## src/rtl/toy_mem_arbiter.sv

```systemverilog
// toy_mem_arbiter: round-robin arbiter and burst sequencer for a single-port,
// word-addressed toy memory shared by NUM_REQ requesters.
// Reads are issued as wrapping, critical-word-first bursts of BURST_LEN words.
// Optional feature macro: TOY_MEM_ARB_WR_EN enables the single-word write path.
// When it is undefined, every request is treated as a burst read.

module toy_mem_arbiter #(
  parameter int NUM_REQ    = 4,
  parameter int ADDR_WIDTH = 32,
  parameter int DATA_WIDTH = 32,
  parameter int BURST_LEN  = 4,
  localparam int ID_W      = $clog2(NUM_REQ)
) (
  input  logic                         clk,
  input  logic                         rst_n,
  input  logic [NUM_REQ-1:0]           req_vld,
  output logic [NUM_REQ-1:0]           req_rdy,
  input  logic [NUM_REQ-1:0]           req_wr,
  input  logic [NUM_REQ*ADDR_WIDTH-1:0] req_addr,
  input  logic [NUM_REQ*DATA_WIDTH-1:0] req_wdata,
  output logic                         mem_en,
  output logic                         mem_wr_en,
  output logic [ADDR_WIDTH-1:0]        mem_addr,
  output logic [DATA_WIDTH-1:0]        mem_wr_data,
  input  logic [DATA_WIDTH-1:0]        mem_rd_data,
  output logic                         rsp_vld,
  output logic [ID_W-1:0]              rsp_id,
  output logic [DATA_WIDTH-1:0]        rsp_data,
  output logic                         rsp_last
);

  // A one-beat burst still needs a 1-bit counter to keep the widths legal.
  localparam int CNT_W = (BURST_LEN > 1) ? $clog2(BURST_LEN) : 1;
  localparam logic [ADDR_WIDTH-1:0] BLK_MASK  = ADDR_WIDTH'(BURST_LEN - 1);
  localparam logic [CNT_W-1:0]      LAST_BEAT = CNT_W'(BURST_LEN - 1);

  typedef enum logic {
    IDLE  = 1'b0,
    ISSUE = 1'b1
  } state_t;

  state_t r_state;
  state_t w_nextState;

  logic [ID_W-1:0]       r_rrPtr;
  logic [CNT_W-1:0]      r_beatCnt;
  logic [ID_W-1:0]       r_id;
  logic [ADDR_WIDTH-1:0] r_base;

  logic                  r_memEn;
  logic [ADDR_WIDTH-1:0] r_memAddr;

  logic                  r_rspVld;
  logic                  r_rspWr;
  logic [ID_W-1:0]       r_rspId;
  logic                  r_rspLast;

  logic                  w_anyVld;
  logic                  w_found;
  logic [ID_W-1:0]       w_winner;
  logic [ADDR_WIDTH-1:0] w_winAddr;
  logic                  w_accept;
  logic                  w_curWr;
  logic                  w_lastBeat;
  logic [CNT_W-1:0]      w_nextBeat;
  logic                  w_memWrEn;

`ifdef TOY_MEM_ARB_WR_EN
  logic                  r_wr;
  logic [DATA_WIDTH-1:0] r_wdata;
  logic                  r_memWrEn;
  logic [DATA_WIDTH-1:0] r_memWrData;
  logic                  w_winWr;
  logic [DATA_WIDTH-1:0] w_winWdata;
`else
  // Write inputs are deliberately unused in the read-only build.
  logic w_unusedWrInputs;
  assign w_unusedWrInputs = ^{req_wr, req_wdata};
`endif

  // Burst address: upper bits of the base stay fixed, low bits wrap inside the aligned block.
  function automatic logic [ADDR_WIDTH-1:0] wrapAddr(input logic [ADDR_WIDTH-1:0] base,
                                                     input logic [CNT_W-1:0]      beat);
    return (base & ~BLK_MASK) | ((base + ADDR_WIDTH'(beat)) & BLK_MASK);
  endfunction

  // Round-robin search: first valid requester at or above the pointer, wrapping around.
  always_comb begin
    w_anyVld = |req_vld;
    w_found  = 1'b0;
    w_winner = '0;
    for (int k = 0; k < NUM_REQ; k++) begin
      if (!w_found && req_vld[ID_W'((int'(r_rrPtr) + k) % NUM_REQ)]) begin
        w_found  = 1'b1;
        w_winner = ID_W'((int'(r_rrPtr) + k) % NUM_REQ);
      end
    end
  end

  // Pick out the winning requester's address (and write payload when writes exist).
  always_comb begin
    w_winAddr  = '0;
`ifdef TOY_MEM_ARB_WR_EN
    w_winWr    = 1'b0;
    w_winWdata = '0;
`endif
    for (int i = 0; i < NUM_REQ; i++) begin
      if (w_winner == ID_W'(i)) begin
        w_winAddr  = req_addr[i*ADDR_WIDTH +: ADDR_WIDTH];
`ifdef TOY_MEM_ARB_WR_EN
        w_winWr    = req_wr[i];
        w_winWdata = req_wdata[i*DATA_WIDTH +: DATA_WIDTH];
`endif
      end
    end
  end

  // Handshake and end-of-transaction decode shared by the FSM and the datapath.
  always_comb begin
    w_accept   = (r_state == IDLE) && w_anyVld;
`ifdef TOY_MEM_ARB_WR_EN
    w_curWr    = r_wr;
`else
    w_curWr    = 1'b0;
`endif
    w_lastBeat = (r_state == ISSUE) && (w_curWr || (r_beatCnt == LAST_BEAT));
    w_nextBeat = r_beatCnt + CNT_W'(1);
  end

  // FSM state register.
  always_ff @(posedge clk or negedge rst_n) begin
    if (!rst_n) begin
      r_state <= IDLE;
    end else begin
      r_state <= w_nextState;
    end
  end

  // FSM next state: leave IDLE on any request, return after the final beat.
  always_comb begin
    w_nextState = r_state;
    case (r_state)
      IDLE:    if (w_anyVld)   w_nextState = ISSUE;
      ISSUE:   if (w_lastBeat) w_nextState = IDLE;
      default: w_nextState = IDLE;
    endcase
  end

  // FSM outputs: the one-hot grant is only offered while IDLE.
  always_comb begin
    req_rdy = '0;
    if ((r_state == IDLE) && w_anyVld) begin
      req_rdy[w_winner] = 1'b1;
    end
  end

  // Latch the accepted request, advance the pointer past the winner, and count beats.
  always_ff @(posedge clk or negedge rst_n) begin
    if (!rst_n) begin
      r_rrPtr   <= '0;
      r_beatCnt <= '0;
      r_id      <= '0;
      r_base    <= '0;
`ifdef TOY_MEM_ARB_WR_EN
      r_wr      <= 1'b0;
      r_wdata   <= '0;
`endif
    end else if (w_accept) begin
      r_id      <= w_winner;
      r_base    <= w_winAddr;
      r_beatCnt <= '0;
      r_rrPtr   <= (w_winner == ID_W'(NUM_REQ - 1)) ? '0 : w_winner + ID_W'(1);
`ifdef TOY_MEM_ARB_WR_EN
      r_wr      <= w_winWr;
      r_wdata   <= w_winWdata;
`endif
    end else if ((r_state == ISSUE) && !w_lastBeat) begin
      r_beatCnt <= w_nextBeat;
    end
  end

  // Registered memory pins: loaded one cycle ahead so each ISSUE cycle drives its own beat.
  always_ff @(posedge clk or negedge rst_n) begin
    if (!rst_n) begin
      r_memEn   <= 1'b0;
      r_memAddr <= '0;
    end else begin
      r_memEn <= (w_nextState == ISSUE);
      if (w_accept) begin
        r_memAddr <= w_winAddr;
      end else if ((r_state == ISSUE) && !w_lastBeat) begin
        r_memAddr <= wrapAddr(r_base, w_nextBeat);
      end else begin
        r_memAddr <= '0;
      end
    end
  end

`ifdef TOY_MEM_ARB_WR_EN
  // Write pins: a write is always a single beat, so they are only loaded at accept.
  always_ff @(posedge clk or negedge rst_n) begin
    if (!rst_n) begin
      r_memWrEn   <= 1'b0;
      r_memWrData <= '0;
    end else begin
      r_memWrEn   <= w_accept && w_winWr;
      r_memWrData <= (w_accept && w_winWr) ? w_winWdata : '0;
    end
  end

  assign w_memWrEn   = r_memWrEn;
  assign mem_wr_data = r_memWrData;
`else
  assign w_memWrEn   = 1'b0;
  assign mem_wr_data = '0;
`endif

  // Response pipeline: delay issue/write/id/last by one cycle to line up with read data.
  always_ff @(posedge clk or negedge rst_n) begin
    if (!rst_n) begin
      r_rspVld  <= 1'b0;
      r_rspWr   <= 1'b0;
      r_rspId   <= '0;
      r_rspLast <= 1'b0;
    end else begin
      r_rspVld  <= r_memEn;
      r_rspWr   <= w_memWrEn;
      r_rspId   <= r_memEn ? r_id : '0;
      r_rspLast <= w_lastBeat;
    end
  end

  assign mem_en    = r_memEn;
  assign mem_wr_en = w_memWrEn;
  assign mem_addr  = r_memAddr;
  assign rsp_vld   = r_rspVld;
  assign rsp_id    = r_rspId;
  assign rsp_last  = r_rspLast;
  assign rsp_data  = (r_rspVld && !r_rspWr) ? mem_rd_data : '0;

endmodule

```

## config.mk

```make
export PLATFORM = asap7
export DESIGN_NAME = toy_mem_arbiter
export DESIGN_NICKNAME = d
export VERILOG_FILES = /design/src/rtl/toy_mem_arbiter.sv
export SDC_FILE = /design/constraint.sdc
export NUM_CORES = 1
export LEC_CHECK = 0
export ABC_AREA = 1
export BUFFER_PORTS_ARGS = -buffer_cell BUFx2_ASAP7_75t_R
export CAP_MARGIN = 20
export CELL_PAD_IN_SITES_DETAIL_PLACEMENT = 0
export CELL_PAD_IN_SITES_GLOBAL_PLACEMENT = 1
export CORE_MARGIN = 1
export CORE_UTILIZATION = 34
export CORNER = WC
export DETAILED_ROUTE_END_ITERATION = 10
export GPL_TIMING_DRIVEN = 0
export PLACE_DENSITY = 0.8
export SYNTH_ARGS = -nofsm -noshare
export SYNTH_HDL_FRONTEND = slang
export SYNTH_SLANG_ARGS = --single-unit
```

## constraint.sdc

```tcl
# times in ps, capacitances in fF
create_clock -name clk -period 710 [get_ports clk]
set_input_delay 71 -clock clk [delete_from_list [all_inputs] [get_ports clk]]
set_output_delay 71 -clock clk [all_outputs]
set_load 1 [all_outputs]
```

# Word-level counts from Yosys, hierarchy flattened
# Index checks and enable logic that the tools add are counted.
word_totals:
  regBits: 75
  output_inout_bits: 106
  in_bits: 298
  wordCells: 77
classes:
  reduce_logical: 14
  order_cmp: 6
  eq_ne: 4
  mux: 36
  add_sub_neg: 6
  n_bitwise: 2
op_table:
  columns: ["operator", "n"]
  rows:
  - ["32-bit two-way mux", 7]
  - ["32-bit by 2-bit bitwise OR with 32-bit output", 1]
  - ["2-bit by 4-bit less-than comparator with 1-bit output (second input constant)", 4]
  - ["2-bit two-way mux", 8]
  - ["1-bit two-way mux", 14]
  - ["1-bit binary-select mux with 2-bit select", 4]
  - ["1-bit logical AND", 7]
  - ["2-bit by 1-bit adder with 2-bit output (second input constant)", 3]
  - ["2-bit == test (second input constant)", 3]
  - ["2-bit adder (second input constant)", 2]
  - ["1-bit logical NOT", 4]
  - ["4-bit two-way mux", 1]
  - ["4-bit OR reduction", 1]
  - ["2-bit by 3-bit less-than comparator with 1-bit output (second input constant)", 1]
  - ["2-bit adder", 1]
  - ["1-bit demux with 2-bit select", 1]
  - ["2-bit by 1-bit == test with 1-bit output (second input constant)", 1]
  - ["2-bit by 1-bit >= comparator with 1-bit output (second input constant)", 1]
  - ["2-bit logical NOT", 1]
  - ["1-bit case mux with 2 select lines", 1]
  - ["2-bit nonzero test", 1]
  - ["1-bit inverter", 1]

# Logic depth before layout (Yosys ltp)
# Gate-level depths: netlist of the first run.
logic_depth:
  depth_word: 19
  ltp_mapped: 16
  depth_no_buf: 13

# Least setup slack after synthesis of the first run
# No wires, ideal clock.
synth_path:
  path_kind: "flip-flop to output port"
  start: "register r_rrPtr[0]"
  end: "output port req_rdy[0]"
  slack_ps: 127.5
  path_stages_with_launch: 14
  required_ps: 639.0
  arrival_time_ps: 511.5
  n_path_buf: 3
  path_cell_list: "DFFASRHQNx1 -> BUFx12f -> INVx4 -> NAND2x1 -> AOI21x1 -> NOR2x2 -> INVx1 -> NOR2x2 -> NAND2x2 -> AOI22x1 -> BUFx6f -> BUFx4f -> NOR2x1 -> AND2x2"
synth_between:
  elab_chain_cells: 18
  word_cells_on_any_way: 34
  classes_between: "3 x add/sub; 2 x order compare; 22 x mux; 7 x reduce/logical"
synth_lines:
  columns: ["element", "line_no", "text"]
  rows:
  - ["start: declaration", "45", "logic [ID_W-1:0] r_rrPtr;"]
  - ["start signal: assignment", "172", "r_rrPtr <= (w_winner == ID_W'(NUM_REQ - 1)) ? '0 : w_winner + ID_W'(1);"]
  - ["branches (longest 12 deep; another with 2-bit by 1-bit adder with 2-bit output)", null, null]
  - ["2-bit two-way mux *", "93", "if (!w_found && req_vld[ID_W'((int'(r_rrPtr) + k) % NUM_REQ)]) begin"]
  - ["2-bit by 3-bit less-than comparator with 1-bit output (implied by the code) / 2-bit by 1-bit >= comparator with 1-bit output (equally long branches)", "153", "req_rdy[w_winner] = 1'b1;"]
  - ["1-bit logical AND (implied by the code)", "153", null]
  - ["1-bit two-way mux (implied by the code)", "153", null]
  - ["1-bit demux with 2-bit select *", "153", null]
  - ["4-bit two-way mux *", "152", "if ((r_state == IDLE) && w_anyVld) begin"]
  - ["end: declaration", "17", "output logic [NUM_REQ-1:0] req_rdy,"]
# Mark *: on every way between the ends. The select of a mux whose other input is x is not followed.

# Final worst setup path of the first run
layout_path:
  start: "register r_rrPtr[0]"
  end: "output port req_rdy[2]"
# Same word-level chain as after synthesis.

==> results of run 1 <==
## stage by stage
| stage | TNS, ps | cells | setup slack, ps | area (µm²) |
|---|---|---|---|---|
| after global routing | -8.50 | 1215 | -7.83 | 123 |
| after floorplan | 0 | 804 | 127 | 96.0 |
| final | 0 | 1215 | 22.6 | 123 |
| after CTS | 0 | 1191 | 2.83 | 121 |
| after global placement | 0 | 1162 | 38.1 | 117 |
| after detailed placement | 0 | 1164 | 36.1 | 118 |
## cell type report
type,count,area (µm²)
inverter,84,3.76
buffer,77,7.01
tie,108,4.72
clock buffer,10,1.09
sequential,75,28.4
clock inverter,6,0.787
tap,120,3.50
fill,1491,143
timing repair buffer,276,20.9
multi-input combinational,459,52.4
## tightest hold or removal path, stage by stage
cell and delay [ps]:
BUFx2_ASAP7_75t_R 19, BUFx2_ASAP7_75t_R 23, BUFx4_ASAP7_75t_R 58
## layout by cell type, fill, tap and decap left out, drive strengths merged
cell type	count
CKINVDC	1
OA211	1
NOR2	31
AOI21	7
AOI22	1
DFFASRHQN	75
NAND2	179
OA21	2
XNOR2	1
TIEHI	75
AND4	1
AND3	4
AO21	6
OR2	1
BUF	363
AND2	38
TIELO	33
NAND3	132
INV	89
OAI21	53
XOR2	2
## timing repair
item,4_1_cts,5_1_grt
hold buffers,1,1
hold endpoints to repair,19,4
setup endpoints to repair,3,4
pin swaps,2,6
gates resized for setup,7,7
setup buffers,10,23
gates cloned,0,1
## worst paths after layout
kind / start / endpoint / slack, ps / cells past startpoint
setup / recovery: r_rrPtr[0] / req_rdy[2] / 23 / 13
hold / removal: rst_n / mem_addr[30] / 25 / 3
setup reg to reg: r_rrPtr[0] / mem_addr[17] / 35 / 16
hold reg to reg: r_id[0] / r_id[0] / 91 / 1
max in group asynchronous: rst_n / r_base[23] / 575 / 4
min in group clk: req_addr[4] / mem_addr[4] / 38 / 5
## cell families (layout without fill, tap and decap cells)
logic type	count (synthesis)	count (layout)	share of synthesized area [%]
AOI/OAI and AO/OA	70	70	8.74
and+or+nand+nor	386	386	47.8
DFF	75	75	31.1
other	2	108	0.0957
xor gates and xnor gates	3	3	0.543
buffers and inverters	162	453	11.7
## sequential cells by signal, summed over array words and instances, names as in the netlist
signal     cells
r_rrPtr        2
mem_en         1
r_id           2
rsp_id         2
r_base        32
rsp_vld        1
rsp_last       1
r_beatCnt      2
mem_addr      32
## layer usage
metal,track usage (%),up-vias,share of wire (%)
M5,4.76,4,9.2
M2,17.5,3662,35
M7,0,-,0
M4,2.88,186,9.3
M3,16.2,430,46
M1,-,2816,-
M6,0,0,0
==> impl_metrics.prom, run 1 <==
# TYPE chip_impl_metric gauge
chip_impl_metric{name="final.min_clock_period",unit="ps"} 687
chip_impl_metric{name="crit_arrival",unit="ps"} 616
chip_impl_metric{name="worst_margin_pin_slew",unit="ps"} 130
chip_impl_metric{name="routed-wl-m4",unit="µm"} 222
chip_impl_info{name="cp_common_cell",value="BUFx6f_ASAP7_75t_R"} 1
chip_impl_info{name="status",value="finished clean"} 1
chip_impl_metric{name="area_growth_syn_to_layout",unit="%"} 34.1
chip_impl_metric{name="synth.ff_latch_count",unit=""} 75
chip_impl_metric{name="timing.critical_path.buf_inv",unit=""} 6
chip_impl_metric{name="syn_area_per_cell",unit="µm²"} 0.131
chip_impl_metric{name="synthesis.instances",unit=""} 698
chip_impl_metric{name="dieHeight",unit="µm"} 18.4
chip_impl_metric{name="insertedDiodeCount",unit=""} 0
chip_impl_info{name="worstHoldPathType",value="in2async"} 1
chip_impl_metric{name="drc_errors",unit=""} 0
chip_impl_metric{name="synth_seq_area_share",unit="%"} 31.1
chip_impl_info{name="clockRootBuffer",value="BUFx4_ASAP7_75t_R"} 1
chip_impl_metric{name="achievable-frequency",unit="MHz"} 1450
chip_impl_metric{name="first_pass_grt_wire_length",unit="µm"} 3570
chip_impl_metric{name="setup-violations-final",unit=""} 0
chip_impl_metric{name="m2_length",unit="µm"} 844
chip_impl_info{name="cpMaxStageDelayCell",value="DFFASRHQNx1_ASAP7_75t_R"} 1
chip_impl_metric{name="route.final.wire_length",unit="µm"} 2380
chip_impl_metric{name="m3RoutedLength",unit="µm"} 1090
chip_impl_metric{name="wl_per_cell",unit="µm"} 1.96
chip_impl_metric{name="detailroute.via_count",unit=""} 7098
chip_impl_metric{name="final_core_util",unit="%"} 46.2
chip_impl_metric{name="min_period_over_period",unit="%"} 96.8
chip_impl_metric{name="timing.max_cap.violations",unit=""} 0
chip_impl_metric{name="maxSlewHeadroom",unit="%"} 59.3
chip_impl_info{name="path_cells",value="BUFx12 > INVx5 > NAND2x1 > AOI21x1 > NOR2x2 > BUFx6f > NAND3x2 > NOR2x1 > OAI21x1 > BUFx6f > BUFx6f > AND2x2 > BUFx2"} 1
chip_impl_info{name="cp-start-kind",value="flip-flop"} 1
chip_impl_metric{name="netlist.area_leader.share",unit="%"} 31.1
chip_impl_metric{name="asyncSetResetFlopFracSynth",unit="%"} 100
chip_impl_metric{name="gp_congestion",unit=""} 0.540
chip_impl_metric{name="num_rows",unit=""} 60
chip_impl_metric{name="worstPathRequired",unit="ps"} 639
chip_impl_metric{name="placeableCoreArea",unit="µm²"} 265
chip_impl_info{name="largest_delay_share_family_worst_path",value="buffers and inverters"} 1
chip_impl_metric{name="skew",unit="ps"} 6.80
chip_impl_metric{name="drtIter0Drc",unit=""} 132
chip_impl_info{name="synth_common_cells",value="NAND2x1_ASAP7_75t_R (177), NAND3x1_ASAP7_75t_R (132), INVx1_ASAP7_75t_R (83)"} 1
chip_impl_metric{name="grt_pass1_vias",unit=""} 6905
chip_impl_metric{name="number_of_top_level_design_ports",unit=""} 404
chip_impl_info{name="cts_tree",value="built"} 1
chip_impl_metric{name="count_of_final_hold_check_violations",unit=""} 0
chip_impl_metric{name="synth_cell_types",unit=""} 28
chip_impl_metric{name="drtPass1Iterations",unit=""} 4
chip_impl_info{name="crit_path_end_kind",value="output port"} 1
chip_impl_info{name="netlist.top_cell.by_area",value="DFFASRHQNx1_ASAP7_75t_R"} 1
chip_impl_metric{name="hold_ws",unit="ps"} 24.6
chip_impl_metric{name="cts_sinks",unit=""} 75
chip_impl_metric{name="fin_nets",unit=""} 1388
chip_impl_metric{name="initial_utilization",unit="%"} 34.5
chip_impl_info{name="ys.flop_type",value="DFFASRHQNx1_ASAP7_75t_R"} 1
chip_impl_info{name="rsz0062_at_grt",value="true"} 1
chip_impl_info{name="yosys-top-cells-area",value="DFFASRHQNx1_ASAP7_75t_R (31%), NAND3x1_ASAP7_75t_R (23%), NAND2x1_ASAP7_75t_R (17%)"} 1
chip_impl_metric{name="crit_fanout",unit=""} 10
chip_impl_metric{name="ant_nets",unit=""} 0
chip_impl_metric{name="place.port_buffers",unit=""} 238
chip_impl_metric{name="vias_per_cell",unit=""} 5.84
chip_impl_metric{name="grt.total_usage",unit="%"} 8.38
chip_impl_metric{name="grt_remaining_overflow",unit=""} 0
chip_impl_info{name="worst-setup-path-type",value="reg2out"} 1
chip_impl_info{name="post-synth-top-count-cell",value="NAND2x1_ASAP7_75t_R"} 1
chip_impl_metric{name="yosys_warnings",unit=""} 1
chip_impl_metric{name="maximum_number_of_pins_on_one_net_before_global_route_repair",unit=""} 32
chip_impl_metric{name="die_ar",unit="µm²"} 338
chip_impl_metric{name="htreeDepth",unit=""} 3
chip_impl_metric{name="clk_pin_slew",unit="ps"} 42
chip_impl_metric{name="finalMaxSlewViolations",unit=""} 0
chip_impl_metric{name="drive_above_1_share",unit="%"} 38.6
chip_impl_metric{name="clk-insertion-delay-late",unit="ps"} 95
chip_impl_metric{name="die_x",unit="µm"} 18.4
chip_impl_metric{name="detailedPlacementHpwl",unit="µm"} 1910
chip_impl_metric{name="slowest_delay",unit="ps"} 107
chip_impl_metric{name="tritoncts.num_buffers",unit=""} 9
chip_impl_metric{name="netlist_area_pre_place",unit="µm²"} 91.4
chip_impl_metric{name="max-clock-path-buffers",unit=""} 2
Power of run 1 is not shown: default switching activity piles up to over one toggle a cycle in this logic, so the estimate is an artifact.
==> run 2, diff against run 1 <==
==> constraint.sdc (replaced) <==
# times in ps, capacitances in fF
create_clock -name clk -period 710 [get_ports clk]
set_input_delay 71 -clock clk [delete_from_list [all_inputs] [get_ports clk]]
set_output_delay 71 -clock clk [all_outputs]
set_load 0.5 [all_outputs]
==> impl_metrics.prom, run 2 (synthesis gave the netlist of run 1 again) <==
# TYPE chip_impl_metric gauge
chip_impl_info{name="status",value="finished clean"} 1
chip_impl_metric{name="maximum_number_of_pins_on_one_net_before_global_route_repair",unit=""} 32
chip_impl_metric{name="achievable-frequency",unit="MHz"} 1460
chip_impl_metric{name="initial_utilization",unit="%"} 34.5
chip_impl_info{name="cp-start-kind",value="flip-flop"} 1
chip_impl_metric{name="setup-violations-final",unit=""} 0
chip_impl_metric{name="tritoncts.num_buffers",unit=""} 9
chip_impl_metric{name="route.final.wire_length",unit="µm"} 2380
chip_impl_metric{name="maxSlewHeadroom",unit="%"} 59.4
chip_impl_metric{name="drc_errors",unit=""} 0
chip_impl_metric{name="placeableCoreArea",unit="µm²"} 265
chip_impl_metric{name="min_period_over_period",unit="%"} 96.3
chip_impl_info{name="final_cell_mix",value="BUFx2_ASAP7_75t_R (322), NAND2x1_ASAP7_75t_R (176), NAND3x1_ASAP7_75t_R (131), INVx1_ASAP7_75t_R (81)"} 1
chip_impl_info{name="worstHoldPathType",value="in2async"} 1
chip_impl_metric{name="reg2reg_setup_slack",unit="ps"} 28
chip_impl_info{name="layout_commonest_cell",value="BUFx2_ASAP7_75t_R"} 1
chip_impl_metric{name="drtPass1Iterations",unit=""} 4
chip_impl_metric{name="worstRegToRegCells",unit=""} 16
chip_impl_info{name="clockRootBuffer",value="BUFx4_ASAP7_75t_R"} 1
chip_impl_metric{name="worstPathRequired",unit="ps"} 639
chip_impl_metric{name="detailroute.via_count",unit=""} 7075
chip_impl_metric{name="insertedDiodeCount",unit=""} 0
chip_impl_metric{name="die_ar",unit="µm²"} 338
chip_impl_metric{name="num_rows",unit=""} 60
chip_impl_metric{name="m2_layer_usage_reported_by_global_route",unit="%"} 17.5
chip_impl_metric{name="place.port_buffers",unit=""} 238
chip_impl_metric{name="fin_nets",unit=""} 1388
chip_impl_info{name="worst_r2r_startpoint",value="r_rrPtr[0]"} 1
chip_impl_metric{name="grt_util_m3",unit="%"} 16.2
chip_impl_metric{name="drtIter0Drc",unit=""} 122
chip_impl_info{name="crit_path_end_kind",value="output port"} 1
chip_impl_metric{name="stdcell_area",unit="µm²"} 123
chip_impl_metric{name="area_growth_syn_to_layout",unit="%"} 34.2
chip_impl_metric{name="final.min_clock_period",unit="ps"} 684
chip_impl_metric{name="fillCellCount",unit=""} 1484
chip_impl_metric{name="detailedPlacementHpwl",unit="µm"} 1910
chip_impl_metric{name="crit_fanout",unit=""} 10
chip_impl_metric{name="vias_per_cell",unit=""} 5.82
chip_impl_info{name="globalRoute.busiestLayer",value="M2"} 1
chip_impl_info{name="worst-setup-path-type",value="reg2out"} 1
chip_impl_metric{name="clk-insertion-delay-late",unit="ps"} 95
chip_impl_metric{name="finalMaxSlewViolations",unit=""} 0
chip_impl_info{name="cts_tree",value="built"} 1
chip_impl_metric{name="htreeDepth",unit=""} 3
chip_impl_metric{name="grt_pass1_vias",unit=""} 6904
chip_impl_info{name="r2r-end",value="mem_addr[17]"} 1
chip_impl_metric{name="crit_arrival",unit="ps"} 613
chip_impl_metric{name="area_occupied_by_registers",unit="µm²"} 28.4
chip_impl_metric{name="worst_margin_pin_slew",unit="ps"} 130
chip_impl_metric{name="clk_pin_slew",unit="ps"} 42
chip_impl_metric{name="first_pass_grt_wire_length",unit="µm"} 3570
chip_impl_metric{name="max-clock-path-buffers",unit=""} 2
chip_impl_metric{name="grt.total_usage",unit="%"} 8.38
chip_impl_metric{name="gp_congestion",unit=""} 0.540
chip_impl_metric{name="wl_per_cell",unit="µm"} 1.96
chip_impl_metric{name="multi_input_comb_area",unit="µm²"} 52.4
chip_impl_metric{name="die_x",unit="µm"} 18.4
chip_impl_metric{name="grtUsagem4",unit="%"} 2.90
chip_impl_metric{name="ant_nets",unit=""} 0
chip_impl_metric{name="grt_remaining_overflow",unit=""} 0
chip_impl_metric{name="skew",unit="ps"} 6.77
chip_impl_metric{name="timing.max_cap.violations",unit=""} 0
chip_impl_metric{name="detailed_place.area",unit="µm²"} 118
chip_impl_metric{name="number_of_top_level_design_ports",unit=""} 404
chip_impl_metric{name="drive_above_1_share",unit="%"} 38.6
chip_impl_metric{name="count_of_final_hold_check_violations",unit=""} 0
chip_impl_metric{name="cts_sinks",unit=""} 75
chip_impl_metric{name="dieHeight",unit="µm"} 18.4
-- run 2: critical path, stage by stage (launching register included) --
cell                     delay, ps
DFFASRHQNx1_ASAP7_75t_R        107
BUFx12_ASAP7_75t_R              52
INVx4_ASAP7_75t_R               20
NAND2x1_ASAP7_75t_R             20
AOI21x1_ASAP7_75t_R             30
NOR2x2_ASAP7_75t_R              34
BUFx6f_ASAP7_75t_R              34
NAND3x2_ASAP7_75t_R             30
NOR2x1_ASAP7_75t_R              29
OAI21x1_ASAP7_75t_R             34
BUFx6f_ASAP7_75t_R              38
BUFx12f_ASAP7_75t_R             30
AND2x2_ASAP7_75t_R              30
BUFx2_ASAP7_75t_R               25
-- run 2: area by class of cell --
class / count / share of cell area, %
plain buffers: 77 / 5.81
clock buffers: 10 / 0.892
clock inverters: 6 / 0.642
inverters: 84 / 3.06
multi-input cells: 459 / 42.7
flip-flops and latches: 75 / 23.2
well taps: 120 / 2.85
tie cells: 108 / 3.85
repair buffers: 276 / 17.0
-- run 2: metrics by stage --
| stage | hold slack [ps] | setup WS [ps] | utilization, % | std cells | setup TNS [ps] |
|---|---|---|---|---|---|
| floorplan | 42.8 | 129 | - | 804 | 0 |
| global placement | 94.5 | 39.7 | 44.1 | 1162 | 0 |
| detailed placement | 93.6 | 37.7 | 44.3 | 1164 | 0 |
| CTS | 2.48 | 0.517 | 45.5 | 1191 | 0 |
| global route | 20.6 | -4.74 | 46.3 | 1215 | -21.1 |
| finish | 24.7 | 26.3 | 46.3 | 1215 | 0 |
-- run 2: how the worst max path moves through the flow --
| stage | startpoint | endpoint | slack [ps] | depth (start not counted) |
|---|---|---|---|---|
| 4_1_cts | r_rrPtr[0] | req_rdy[2] | 0.5 | 14 |
| 3_5_place_dp | r_rrPtr[1] | req_rdy[2] | 38 | 12 |
| 6_report | r_rrPtr[0] | req_rdy[2] | 26 | 13 |
| 3_3_place_gp | r_rrPtr[1] | req_rdy[2] | 40 | 12 |
| 2_1_floorplan | r_rrPtr[0] | req_rdy[0] | 129 | 13 |
| 5_1_grt | r_rrPtr[0] | mem_addr[14] | -5 | 16 |
-- run 2: routing by layer --
metal | wire length, µm | share of wire [%]
M2 | 846 | 36
M7 | 0 | 0
M4 | 217 | 9.1
M3 | 1090 | 46
M6 | 0 | 0
M5 | 220 | 9.3
-- run 2: timing repair --
action	CTS	global route
hold buffers	1	1
setup endpoints to repair	3	4
hold endpoints to repair	19	4
gates cloned	0	1
pin swaps	2	9
gates resized for setup	6	8
setup buffers	10	23
Power of run 2 is left out for the same reason.
==> run 3, diff against run 2 <==
--- a/config.mk
+++ b/config.mk
@@ -5,7 +5,7 @@
 export SDC_FILE = /design/constraint.sdc
 export NUM_CORES = 1
 export LEC_CHECK = 0
-export ABC_AREA = 1
+export ABC_AREA = 0
 export BUFFER_PORTS_ARGS = -buffer_cell BUFx2_ASAP7_75t_R
 export CAP_MARGIN = 20
 export CELL_PAD_IN_SITES_DETAIL_PLACEMENT = 0
@@ -14,8 +14,7 @@
 export CORE_UTILIZATION = 34
 export CORNER = WC
 export DETAILED_ROUTE_END_ITERATION = 10
-export GPL_TIMING_DRIVEN = 0
-export PLACE_DENSITY = 0.8
+export PLACE_DENSITY = 0.82
 export SYNTH_ARGS = -nofsm -noshare
 export SYNTH_HDL_FRONTEND = slang
 export SYNTH_SLANG_ARGS = --single-unit
==> impl_metrics.prom, run 3 <==
# TYPE chip_impl_metric gauge
chip_impl_info{name="status",value="finished clean"} 1
chip_impl_metric{name="route.final.wire_length",unit="µm"} 2520
chip_impl_metric{name="maximum_number_of_pins_on_one_net_before_global_route_repair",unit=""} 54
chip_impl_info{name="rsz0062_at_grt",value="false"} 1
chip_impl_metric{name="worstRegToRegCells",unit=""} 5
chip_impl_metric{name="postCtsSetupBuffers",unit=""} 0
chip_impl_metric{name="detailroute.via_count",unit=""} 7699
chip_impl_metric{name="number_of_top_level_design_ports",unit=""} 404
chip_impl_metric{name="ant_nets",unit=""} 0
chip_impl_info{name="post-synth-top-count-cell",value="AND2x2_ASAP7_75t_R"} 1
chip_impl_metric{name="htreeDepth",unit=""} 3
chip_impl_info{name="ys.flop_type",value="DFFASRHQNx1_ASAP7_75t_R"} 1
chip_impl_metric{name="area_occupied_by_registers",unit="µm²"} 28.4
chip_impl_metric{name="p_seq_share",unit="%"} 31.0
chip_impl_metric{name="fin_tns_setup",unit="ps"} 0
chip_impl_metric{name="asyncSetResetFlopFracSynth",unit="%"} 100
chip_impl_metric{name="first_pass_grt_wire_length",unit="µm"} 3730
chip_impl_metric{name="die_x",unit="µm"} 18.0
chip_impl_metric{name="area_growth_syn_to_layout",unit="%"} 24.1
chip_impl_metric{name="place.port_buffers",unit=""} 238
chip_impl_info{name="r2r-end",value="mem_addr[1]"} 1
chip_impl_metric{name="netlist.area_leader.share",unit="%"} 32.6
chip_impl_metric{name="timing.final.ws_setup",unit="ps"} 31.0
chip_impl_metric{name="synth.ff_latch_count",unit=""} 75
chip_impl_metric{name="die_ar",unit="µm²"} 324
chip_impl_metric{name="cts_sinks",unit=""} 75
chip_impl_metric{name="fillCellCount",unit=""} 1379
chip_impl_metric{name="grt_remaining_overflow",unit=""} 0
chip_impl_info{name="worst_r2r_startpoint",value="r_rrPtr[1]"} 1
chip_impl_metric{name="tritoncts.num_buffers",unit=""} 9
chip_impl_metric{name="max-clock-path-buffers",unit=""} 2
chip_impl_metric{name="yosys_warnings",unit=""} 1
chip_impl_info{name="worst-setup-path-type",value="reg2out"} 1
chip_impl_metric{name="switching_share_of_total_power",unit="%"} 40.7
chip_impl_metric{name="crit_arrival",unit="ps"} 608
chip_impl_info{name="yosys-top-cells-area",value="DFFASRHQNx1_ASAP7_75t_R (33%), AND2x2_ASAP7_75t_R (10%), BUFx2_ASAP7_75t_R (8.2%)"} 1
chip_impl_metric{name="m3RoutedLength",unit="µm"} 1100
chip_impl_metric{name="syn_area_per_cell",unit="µm²"} 0.127
chip_impl_metric{name="initial_utilization",unit="%"} 34.9
chip_impl_metric{name="p_per_area",unit="nW/µm²"} 5920
chip_impl_metric{name="count_of_final_hold_check_violations",unit=""} 0
chip_impl_metric{name="skew",unit="ps"} 7.28
chip_impl_metric{name="routed-wl-m4",unit="µm"} 289
chip_impl_metric{name="dieHeight",unit="µm"} 18.0
chip_impl_info{name="synth_common_cells",value="AND2x2_ASAP7_75t_R (101), BUFx2_ASAP7_75t_R (98), DFFASRHQNx1_ASAP7_75t_R (75)"} 1
chip_impl_info{name="startpoint",value="r_rrPtr[1]"} 1
chip_impl_info{name="cts_tree",value="built"} 1
chip_impl_metric{name="synth_cell_types",unit=""} 27
chip_impl_info{name="layout_commonest_cell",value="BUFx2_ASAP7_75t_R"} 1
chip_impl_metric{name="vdd.ir_drop.worst",unit="V"} 0.00235
chip_impl_metric{name="num_rows",unit=""} 58
chip_impl_metric{name="finalMaxSlewViolations",unit=""} 0
chip_impl_info{name="cp-start-kind",value="flip-flop"} 1
chip_impl_metric{name="grt_pass1_vias",unit=""} 7152
chip_impl_metric{name="drtIter0Drc",unit=""} 164
chip_impl_metric{name="wl_per_cell",unit="µm"} 2.34
chip_impl_metric{name="reg2reg_setup_slack",unit="ps"} 124
chip_impl_metric{name="gp_congestion",unit=""} 0.549
chip_impl_info{name="netlist.top_cell.by_area",value="DFFASRHQNx1_ASAP7_75t_R"} 1
chip_impl_metric{name="min_period_over_period",unit="%"} 95.6
chip_impl_metric{name="drive_above_1_share",unit="%"} 47.1
chip_impl_metric{name="worst_margin_pin_slew",unit="ps"} 205
chip_impl_metric{name="maxSlewHeadroom",unit="%"} 35.8
chip_impl_metric{name="setup-violations-final",unit=""} 0
chip_impl_metric{name="vias_per_cell",unit=""} 7.16
chip_impl_metric{name="clk-insertion-delay-late",unit="ps"} 95
chip_impl_metric{name="final.min_clock_period",unit="ps"} 679
chip_impl_info{name="worstHoldPathType",value="in2async"} 1
chip_impl_metric{name="synth_seq_area_share",unit="%"} 32.6
chip_impl_metric{name="total_leakage_power",unit="nW"} 1060
chip_impl_metric{name="switching_power",unit="mW"} 0.261
chip_impl_metric{name="clk_pin_slew",unit="ps"} 39
chip_impl_info{name="crit_path_end_kind",value="output port"} 1
chip_impl_metric{name="multi_input_comb_area",unit="µm²"} 49.1
chip_impl_metric{name="grt.total_usage",unit="%"} 9.13
chip_impl_metric{name="insertedDiodeCount",unit=""} 0
chip_impl_metric{name="power_frac_clock",unit="%"} 9.8
chip_impl_info{name="timing.critical_path.to",value="req_rdy[2]"} 1
chip_impl_metric{name="drc_errors",unit=""} 0
chip_impl_metric{name="place_worst_setup_slack",unit="ps"} 97.9
chip_impl_metric{name="placeableCoreArea",unit="µm²"} 249
chip_impl_metric{name="drtPass1Iterations",unit=""} 4
chip_impl_metric{name="worstPathRequired",unit="ps"} 639
chip_impl_metric{name="synthesis.instances",unit=""} 684
chip_impl_metric{name="fin_nets",unit=""} 1252
chip_impl_metric{name="timing.max_cap.violations",unit=""} 0
chip_impl_metric{name="achievable-frequency",unit="MHz"} 1470
chip_impl_info{name="clockRootBuffer",value="BUFx4_ASAP7_75t_R"} 1
chip_impl_info{name="final_cell_mix",value="BUFx2_ASAP7_75t_R (250), AND2x2_ASAP7_75t_R (100), DFFASRHQNx1_ASAP7_75t_R (75), TIEHIx1_ASAP7_75t_R (75), OR4x1_ASAP7_75t_R (65)"} 1
chip_impl_metric{name="netlist_area_pre_place",unit="µm²"} 87.1
chip_impl_metric{name="cellInternalPower",unit="mW"} 0.378
chip_impl_metric{name="detailedPlacementHpwl",unit="µm"} 1840
chip_impl_metric{name="crit_fanout",unit=""} 35
chip_impl_metric{name="m2_length",unit="µm"} 934
chip_impl_metric{name="power_frac_comb",unit="%"} 59.2
## run 3: timing repair
action,CTS,global route
setup endpoints to repair,1,1
hold buffers,1,0
gates cloned,0,0
gates resized for setup,1,1
hold endpoints to repair,6,0
## run 3: worst min-delay path by stage
stage	end	slack, ps
floorplan	mem_addr[0]	43
global placement	rsp_id[1]	85
detailed placement	rsp_id[1]	86
CTS	mem_addr[11]	21
global route	mem_addr[11]	16
finish	mem_addr[11]	19
## run 3: final cells by class
class	instances	area share [%]
Clock buffer	11	1.08
Clock inverter	5	0.418
Inverter	44	1.79
Multi-Input combinational cell	460	45.5
Sequential cell	75	26.3
Tap cell	116	3.13
Tie cell	108	4.37
Timing Repair Buffer	256	17.4
## run 3: power groups by stage
| stage | clock (mW) | combinational, mW | sequential, mW |
|---|---|---|---|
| after detailed placement | 0 | 0.379 | 0.201 |
| final | 0.0629 | 0.379 | 0.198 |
| after CTS | 0.0640 | 0.381 | 0.198 |
| after floorplan | 0 | 0.310 | 0.193 |
| after global routing | 0.0673 | 0.399 | 0.201 |
| after global placement | 0 | 0.377 | 0.200 |
## run 3: cells by family after synthesis
group	count (synthesis)	share of synthesized area (%)
buf+inv	147	10.9
flops	75	32.6
simple gates	342	36.7
xor+xnor	2	0.368
other cells	2	0.100
compound gates	116	19.2
## run 3: layer usage
layer | vias up | share of wire (%) | GRT usage (%)
M7 | - | 0 | 0
M6 | 0 | 0 | 0
M5 | 0 | 7.8 | 4.73
M4 | 179 | 11 | 2.63
M3 | 580 | 44 | 16.5
M2 | 4053 | 37 | 21.3
M1 | 2887 | - | -
## run 3: critical path, stage by stage, from the launching register on
cell and delay, ps:
DFFASRHQNx1_ASAP7_75t_R 137, BUFx3_ASAP7_75t_R 87, OA211x2_ASAP7_75t_R 74, OA211x2_ASAP7_75t_R 105, AND2x2_ASAP7_75t_R 67, BUFx2_ASAP7_75t_R 30
## run 3: through the flow
| step | util (%) | total power, mW | hold slack [ps] | cell area (µm²) | cells |
|---|---|---|---|---|---|
| after global routing | 43.3 | 0.667 | 16.1 | 108 | 1075 |
| after CTS | 43.3 | 0.643 | 20.7 | 108 | 1075 |
| after global placement | 42.6 | 0.577 | 85.1 | 106 | 1058 |
| after floorplan | - | 0.502 | 42.8 | 91.7 | 790 |
| after detailed placement | 42.6 | 0.581 | 86.3 | 106 | 1058 |
| final | 43.3 | 0.640 | 18.7 | 108 | 1075 |
(Power assumes the default switching activity.)
